## src/rtl/backend_pkg.sv

```systemverilog
// Shared constants for the GigEx transmit back-end: word flag positions and
// counter type encodings.
package backend_pkg;

  localparam int unsigned SGL_FLAG_OFFSET_DEF = 122;
  localparam int unsigned CMD_FLAG_OFFSET_DEF = 123;

  typedef enum logic [1:0] {
    CNT_SGL   = 2'd0,
    CNT_TT    = 2'd1,
    CNT_STALL = 2'd2,
    CNT_NONE  = 2'd3
  } cnt_type_e;

endpackage

```

## src/rtl/rr_arbiter.sv

```systemverilog
// Combinational round-robin pick: lowest eligible channel at or above ptr,
// wrapping to the lowest eligible channel overall.
module rr_arbiter #(
  parameter int unsigned NCH = 4,
  parameter int unsigned CHW = $clog2(NCH)
) (
  input  logic [NCH-1:0] req,
  input  logic [NCH-1:0] enable,
  input  logic [CHW-1:0] ptr,
  output logic [NCH-1:0] grant,
  output logic [CHW-1:0] idx
);

  logic [NCH-1:0]   elig;
  logic [NCH-1:0]   upper;
  logic [2*NCH-1:0] dbl;
  logic             found;

  // Low half holds channels >= ptr, high half the full set for the wrap.
  always_comb begin
    elig  = req & enable;
    upper = '0;
    for (int unsigned i = 0; i < NCH; i++) begin
      upper[i] = (i >= 32'(ptr));
    end
    dbl   = {elig, elig & upper};
    grant = '0;
    idx   = '0;
    found = 1'b0;
    for (int unsigned i = 0; i < 2*NCH; i++) begin
      if (!found && dbl[i]) begin
        found = 1'b1;
        idx   = CHW'(i % NCH);
      end
    end
    for (int unsigned i = 0; i < NCH; i++) begin
      grant[i] = found && (idx == CHW'(i));
    end
  end

endmodule

```

## src/rtl/stream_rr_arbiter.sv

```systemverilog
// N-channel valid/ready merge with round-robin arbitration, one output
// register, and per-channel singles / timetag / stall counters.
module stream_rr_arbiter
  import backend_pkg::*;
#(
  parameter int unsigned NCH             = 4,
  parameter int unsigned LENGTH          = 128,
  parameter int unsigned SGL_FLAG_OFFSET = SGL_FLAG_OFFSET_DEF,
  parameter int unsigned CNT_WIDTH       = 48,
  parameter int unsigned CHW             = $clog2(NCH)
) (
  input  logic                  clk,
  input  logic                  rst,
  input  logic [NCH*LENGTH-1:0] in_data,
  input  logic [NCH-1:0]        in_valid,
  output logic [NCH-1:0]        in_ready,
  input  logic [NCH-1:0]        chan_mask,
  output logic [LENGTH-1:0]     out_data,
  output logic [CHW-1:0]        out_chan,
  output logic                  out_valid,
  input  logic                  out_ready,
  input  logic [CHW-1:0]        cnt_sel_chan,
  input  logic [1:0]            cnt_sel_type,
  input  logic [2:0]            cnt_load,
  output logic [CNT_WIDTH-1:0]  cnt_value
);

  logic [CHW-1:0]                ptr;
  logic [CHW-1:0]                gnt_idx;
  logic [NCH-1:0]                gnt;
  logic                          slot_free;
  logic                          take;
  logic [LENGTH-1:0]             gnt_data;
  logic [NCH-1:0][CNT_WIDTH-1:0] cnt_sgl;
  logic [NCH-1:0][CNT_WIDTH-1:0] cnt_tt;
  logic [NCH-1:0][CNT_WIDTH-1:0] cnt_stall;
  logic [CNT_WIDTH-1:0]          rd_value;

  rr_arbiter #(
    .NCH (NCH),
    .CHW (CHW)
  ) u_arb (
    .req    (in_valid),
    .enable (chan_mask),
    .ptr    (ptr),
    .grant  (gnt),
    .idx    (gnt_idx)
  );

  // Accept at most one word, only when the output slot frees this cycle.
  always_comb begin
    slot_free = ~out_valid | out_ready;
    take      = slot_free & ~rst & (|gnt);
    in_ready  = take ? gnt : '0;
  end

  always_comb begin
    gnt_data = '0;
    for (int unsigned i = 0; i < NCH; i++) begin
      if (gnt_idx == CHW'(i)) gnt_data = in_data[i*LENGTH +: LENGTH];
    end
  end

  always_ff @(posedge clk) begin
    if (rst) begin
      out_valid <= 1'b0;
      out_data  <= '0;
      out_chan  <= '0;
      ptr       <= '0;
    end else if (take) begin
      out_valid <= 1'b1;
      out_data  <= gnt_data;
      out_chan  <= gnt_idx;
      ptr       <= (gnt_idx == CHW'(NCH-1)) ? '0 : gnt_idx + CHW'(1);
    end else if (out_ready) begin
      out_valid <= 1'b0;
    end
  end

  for (genvar c = 0; c < NCH; c++) begin : g_cnt
    logic                 sel;
    logic                 xfer;
    logic                 is_sgl;
    logic                 stall;
    logic [CNT_WIDTH-1:0] sgl_q;
    logic [CNT_WIDTH-1:0] tt_q;
    logic [CNT_WIDTH-1:0] stall_q;

    always_comb begin
      sel    = (cnt_sel_chan == CHW'(c));
      xfer   = in_valid[c] & in_ready[c];
      is_sgl = in_data[c*LENGTH + SGL_FLAG_OFFSET];
      stall  = in_valid[c] & chan_mask[c] & ~in_ready[c];
    end

    // A clear on the selected channel overrides a same-cycle increment.
    always_ff @(posedge clk) begin
      if (rst) begin
        sgl_q   <= '0;
        tt_q    <= '0;
        stall_q <= '0;
      end else begin
        if (sel && cnt_load[CNT_SGL])     sgl_q   <= '0;
        else if (xfer && is_sgl)          sgl_q   <= sgl_q + CNT_WIDTH'(1);
        if (sel && cnt_load[CNT_TT])      tt_q    <= '0;
        else if (xfer && !is_sgl)         tt_q    <= tt_q + CNT_WIDTH'(1);
        if (sel && cnt_load[CNT_STALL])   stall_q <= '0;
        else if (stall)                   stall_q <= stall_q + CNT_WIDTH'(1);
      end
    end

    assign cnt_sgl[c]   = sgl_q;
    assign cnt_tt[c]    = tt_q;
    assign cnt_stall[c] = stall_q;
  end

  // Read mux; a clear of the selected counter reads back as 0 immediately.
  always_comb begin
    rd_value = '0;
    for (int unsigned i = 0; i < NCH; i++) begin
      if (cnt_sel_chan == CHW'(i)) begin
        case (cnt_type_e'(cnt_sel_type))
          CNT_SGL:   rd_value = cnt_load[CNT_SGL]   ? '0 : cnt_sgl[i];
          CNT_TT:    rd_value = cnt_load[CNT_TT]    ? '0 : cnt_tt[i];
          CNT_STALL: rd_value = cnt_load[CNT_STALL] ? '0 : cnt_stall[i];
          default:   rd_value = '0;
        endcase
      end
    end
  end

  always_ff @(posedge clk) begin
    if (rst) cnt_value <= '0;
    else     cnt_value <= rd_value;
  end

endmodule

```

## config.mk

```make
export PLATFORM = ihp-sg13g2
export DESIGN_NAME = stream_rr_arbiter
export DESIGN_NICKNAME = d
export VERILOG_FILES = /design/src/rtl/backend_pkg.sv /design/src/rtl/rr_arbiter.sv /design/src/rtl/stream_rr_arbiter.sv
export SDC_FILE = /design/constraint.sdc
export NUM_CORES = 2
export LEC_CHECK = 0
export CORE_MARGIN = 20
export CORE_UTILIZATION = 25
export DETAILED_ROUTE_END_ITERATION = 8
export DONT_BUFFER_PORTS = 1
export HOLD_SLACK_MARGIN = 0.15
export PLACE_DENSITY = 0.5
export SLEW_MARGIN = 10
export SYNTH_ARGS = -nofsm -noshare
export SYNTH_HDL_FRONTEND = slang
export SYNTH_HIERARCHICAL = 1
export SYNTH_SLANG_ARGS = --single-unit
```

## constraint.sdc

```tcl
create_clock -name clk -period 5.5 [get_ports clk]
set_input_delay 1.1 -clock clk [delete_from_list [all_inputs] [get_ports clk]]
set_output_delay 1.1 -clock clk [all_outputs]
set_load 0.05 [all_outputs]
```

==> impl_metrics.sql <==
INSERT INTO impl_metrics (metric_group, metric, value, unit) VALUES
('run_status', 'run_status', 'complete, but fails checks', ''),
('run_status', 'violations', 'fanout limit', ''),
('timing', 'fin_worst_skew', '25.79', 'ps'),
('clock_tree', 'postCtsSetupRepairBufs', '0', ''),
('clock_tree', 'cts_max_path_buffers', '3', ''),
('timing', 'setup-violations-final', '0', ''),
('clock_tree', 'cts_buffers', '112', ''),
('worst_setup_path', 'timing_worst_setup_path_type', 'primary input to primary output', ''),
('timing', 'timing_hold_violations_final', '0', ''),
('worst_setup_path', 'cp_data_required_time', '4400', 'ps'),
('timing', 'max-slew-margin-rel', '55.90', '%'),
('die', 'die_x', '613.6', 'um'),
('pwr', 'switch_share', '18.89', '%'),
('placement', 'buffer_ports.inserted', '0', ''),
('global_route', 'grt_overflow_total', '0', ''),
('die', 'floorplan_die_area', '376500', 'um2'),
('yosys', 'synth-warning-count', '4', ''),
('clock_tree', 'cts_num_sinks', '757', ''),
('yosys', 'synth-seq-cells', '757', ''),
('pwr', 'share_seq_of_total_power', '59.0', '%'),
('clock_tree', 'tritoncts', 'built', ''),
('detailed_routing', 'antenna_violating_nets_post_route', '0', ''),
('die', 'floorplan.tapcells', '0', ''),
('yosys', 'synthesis.area_per_instance', '15.99', 'um2'),
('pwr', 'netSwitchingPower', '2.578', 'mW'),
('detailed_routing', 'totalWireLength', '236.9', 'mm'),
('yosys', 'yosys_most_used_dff', 'sg13g2_dfrbpq_1', ''),
('timing', 'setup_repair_after_global_routing_missed_its_margin', 'no', ''),
('worst_setup_path', 'critPathCaptureType', 'primary output', ''),
('clock_tree', 'htree_levels', '4', ''),
('pwr', 'p_int', '11.06', 'mW'),
('clock_tree', 'clockRootBuffer', 'sg13g2_buf_16', ''),
('worst_setup_path', 'timing.critical_path.arrival', '2420', 'ps'),
('detailed_routing', 'routed_wire_length_per_instance', '42.75', 'um'),
('detailed_routing', 'detail_route.first_pass.iterations', '5', ''),
('global_route', 'number_of_global_route_vias_before_repair', '35540', ''),
('die', 'placeableCoreArea', '327100', 'um2'),
('pwr', 'power_frac_clock', '34.8', '%'),
('yosys', 'post_synth_inst_count', '5145', ''),
('worst_setup_path', 'critical_path.startpoint_type', 'primary input', ''),
('timing', 'worst_slew_pin_slew', '1106', 'ps'),
('die', 'die_h', '613.6', 'um'),
('global_route', 'grt_start_max_net_pins', '205', ''),
('pwr', 'worst_ir_drop_vdd', '5445', 'uV'),
('clock_tree', 'hold_buffers', '0', ''),
('run', 'cap_violations', '0', ''),
('global_route', 'grt_antenna_before_repair', '40', ''),
('pwr', 'cell_pwr_density', '153.1', 'nW/um2'),
('global_route', 'grt_first_pass_wirelength', '324.5', 'mm'),
('pwr', 'combPwrFrac', '6.2', '%'),
('clock_tree', 'post_cts_resized', '0', ''),
('timing', 'setup_tns', '0', 'ps'),
('die', 'placementRows', '151', ''),
('timing', 'fin_hold_ws', '320.6', 'ps'),
('pwr', 'fin_total_pwr', '13.65', 'mW'),
('detailed_routing', 'dr_drc_count', '0', ''),
('global_route', 'grtUsageTotal', '7.848', '%'),
('timing', 'max_freq', '283.9', 'MHz'),
('yosys', 'synthDistinctLibCells', '35', ''),
('yosys', 'synth.cell_area', '82260', 'um2'),
('timing', 'slew_violations', '0', ''),
('timing', 'fanout_violations', '1', ''),
('placement', 'place.gp.congestion', '0.7232', ''),
('final_layout', 'syn_to_final_growth', '8.367', '%'),
('detailed_routing', 'initialDrtViolationCount', '1964', ''),
('detailed_routing', 'vias', '35440', ''),
('final_layout', 'layout.nets', '6046', ''),
('die', 'floorplan.initialDensity', '25.15', '%'),
('clock_tree', 'clk_pin_slew_worst_paths', '20', 'ps'),
('min_path', 'holdCritPathClass', 'flip-flop to flip-flop', ''),
('timing', 'timing.final.crit_period', '3522', 'ps'),
('die', 'io_pins', '713', ''),
('clock_tree', 'insertion_delay', '370', 'ps'),
('timing', 'post-route-period-util', '64.04', '%'),
('worst_setup_path', 'worstPathMaxFanout', '12', ''),
('pwr', 'leakage', '15190', 'nW'),
('final_layout', 'fill_cells', '22000', ''),
('detailed_routing', 'post_drt_via_cell_ratio', '6.397', ''),
('yosys', 'ys_seq_area_share', '45.09', '%'),
('placement', 'post-dp-hpwl', '198.4', 'mm'),
('final_layout', 'drive_gt1_share', '2.846', '%');
## power groups by stage
stage	Combinational, mW	Clock [mW]	Sequential [mW]
after floorplan	0.666	0	8.03
after global placement	0.825	0	8.12
after detailed placement	0.831	0	8.12
after CTS	0.834	4.83	8.06
after global routing	0.920	5.04	8.06
final	0.845	4.75	8.06
## kinds of logic (layout without fill, tap and decap cells)
group / Yosys count / after routing / synth area share [%]
muxes: 181 / 181 / 7.099
AOI/OAI and AO/OA: 573 / 573 / 6.966
buffers and inverters: 956 / 571 / 8.646
xor gates and xnor gates: 541 / 541 / 9.548
other: 1 / 781 / 0.008824
DFF: 757 / 757 / 45.09
and+or+nand+nor: 2136 / 2136 / 22.64
## cells in the mapped netlist, types with 3 or more instances
library cell,number,share of area [%]
sg13g2_nor4_2,12,0.32
sg13g2_xor2_1,271,4.8
sg13g2_nor3_2,3,0.060
sg13g2_and2_1,61,0.67
sg13g2_or2_1,25,0.28
sg13g2_a21o_1,22,0.34
sg13g2_and3_1,41,0.63
sg13g2_inv_1,106,0.70
sg13g2_nand3b_1,6,0.093
sg13g2_nand4_1,182,2.4
sg13g2_nor4_1,105,1.4
sg13g2_and4_1,63,1.1
sg13g2_nand2b_1,187,2.1
sg13g2_or3_1,14,0.22
sg13g2_mux2_1,53,1.2
sg13g2_dfrbpq_1,757,45
sg13g2_mux4_1,128,5.9
sg13g2_xnor2_1,270,4.8
sg13g2_nand2_1,356,3.1
sg13g2_a22oi_1,248,3.3
sg13g2_nor2_1,758,6.7
sg13g2_o21ai_1,196,2.2
sg13g2_buf_2,136,1.5
sg13g2_a21oi_1,105,1.2
sg13g2_nor3_1,105,1.2
sg13g2_buf_1,699,6.2
sg13g2_buf_4,14,0.25
sg13g2_nand3_1,189,2.1
sg13g2_nor2b_1,27,0.30
## per-stage QoR
| step | area, um2 | setup slack, ps | instances | utilization (%) |
|---|---|---|---|---|
| after detailed placement | 83860 | 1767 | 5402 | 25.63 |
| after global routing | 89110 | 1405 | 5534 | 27.24 |
| after global placement | 83860 | 1783 | 5402 | 25.63 |
| after floorplan | 87740 | 2489 | 5901 | - |
| final | 89140 | 1978 | 5540 | 27.25 |
| after CTS | 89010 | 1912 | 5516 | 27.21 |
## layer usage
metal   global-route usage, %  wire length (um)  share of wire [%]
Metal3                  13.93            115700                 49
Metal4                 0.3396              6564                2.8
Metal2                  16.45            109100                 46
Metal5                 0.8007              5536                2.3
## cell usage in the layout, fill, tap and decap left out
cell | netlist | layout
sg13g2_xor2_1 | 271 | 271
sg13g2_nand3b_1 | 6 | 6
sg13g2_nor4_2 | 12 | 12
sg13g2_a221oi_1 | 1 | 1
sg13g2_buf_1 | 699 | 325
sg13g2_mux2_1 | 53 | 53
sg13g2_o21ai_1 | 196 | 196
sg13g2_xnor2_1 | 270 | 270
sg13g2_inv_1 | 106 | 106
sg13g2_or4_1 | 1 | 1
sg13g2_mux4_1 | 128 | 128
sg13g2_nor2_1 | 758 | 758
sg13g2_nand3_1 | 189 | 189
sg13g2_a22oi_1 | 248 | 248
sg13g2_a21oi_1 | 105 | 105
sg13g2_tiehi | 1 | 757
sg13g2_a21oi_2 | 1 | 1
sg13g2_or3_1 | 14 | 14
sg13g2_antennanp | 0 | 24
sg13g2_and2_1 | 61 | 61
sg13g2_and4_1 | 63 | 63
sg13g2_buf_8 | 1 | 4
sg13g2_and2_2 | 1 | 1
sg13g2_buf_4 | 14 | 2
sg13g2_nor3_2 | 3 | 3
sg13g2_buf_16 | 0 | 113
sg13g2_buf_2 | 136 | 21
sg13g2_dfrbpq_1 | 757 | 757
sg13g2_nand2b_1 | 187 | 187
sg13g2_nor2b_1 | 27 | 27
sg13g2_nor4_1 | 105 | 105
sg13g2_nor3_1 | 105 | 105
sg13g2_a21o_1 | 22 | 22
sg13g2_nand4_1 | 182 | 182
sg13g2_or2_1 | 25 | 25
sg13g2_nand2_1 | 356 | 356
sg13g2_and3_1 | 41 | 41
## sequential cells by signal, summed over array words and instances (netlist names)
signal,cells
g_cnt.sgl_q,192
g_cnt.stall_q,192
g_cnt.tt_q,192
out_data,128
cnt_value,48
out_chan,2
ptr,2
out_valid,1
## worst max-delay path, stage by stage
cell and delay, ps:
sg13g2_a22oi_1 110, sg13g2_o21ai_1 100, sg13g2_a21oi_1 200, sg13g2_nand2b_1 230, sg13g2_nor2_1 670
## final timing paths
kind | end | cells past startpoint | slack (ps) | startpoint
setup / recovery | in_ready[2] | 5 | 1980 | in_valid[3]
hold / removal | g_cnt[3].sgl_q[32] | 2 | 320 | g_cnt[3].sgl_q[32]
setup reg to reg | g_cnt[0].sgl_q[39] | 10 | 2540 | out_valid
hold reg to reg | g_cnt[3].sgl_q[32] | 2 | 320 | g_cnt[3].sgl_q[32]
## area by class of cell
| cell class | count | area, um2 | share of cell area (%) |
|---|---|---|---|
| repair buffers | 351 | 2649 | 2.972 |
| diodes | 24 | 130.6 | 0.1466 |
| inverters | 106 | 577.0 | 0.6473 |
| multi-input cells | 3431 | 38050 | 42.69 |
| flip-flops and latches | 757 | 37080 | 41.60 |
| clock buffers | 114 | 5149 | 5.777 |
| tie cells | 757 | 5494 | 6.163 |
No activity file was read; power rests on OpenSTA's default activity.
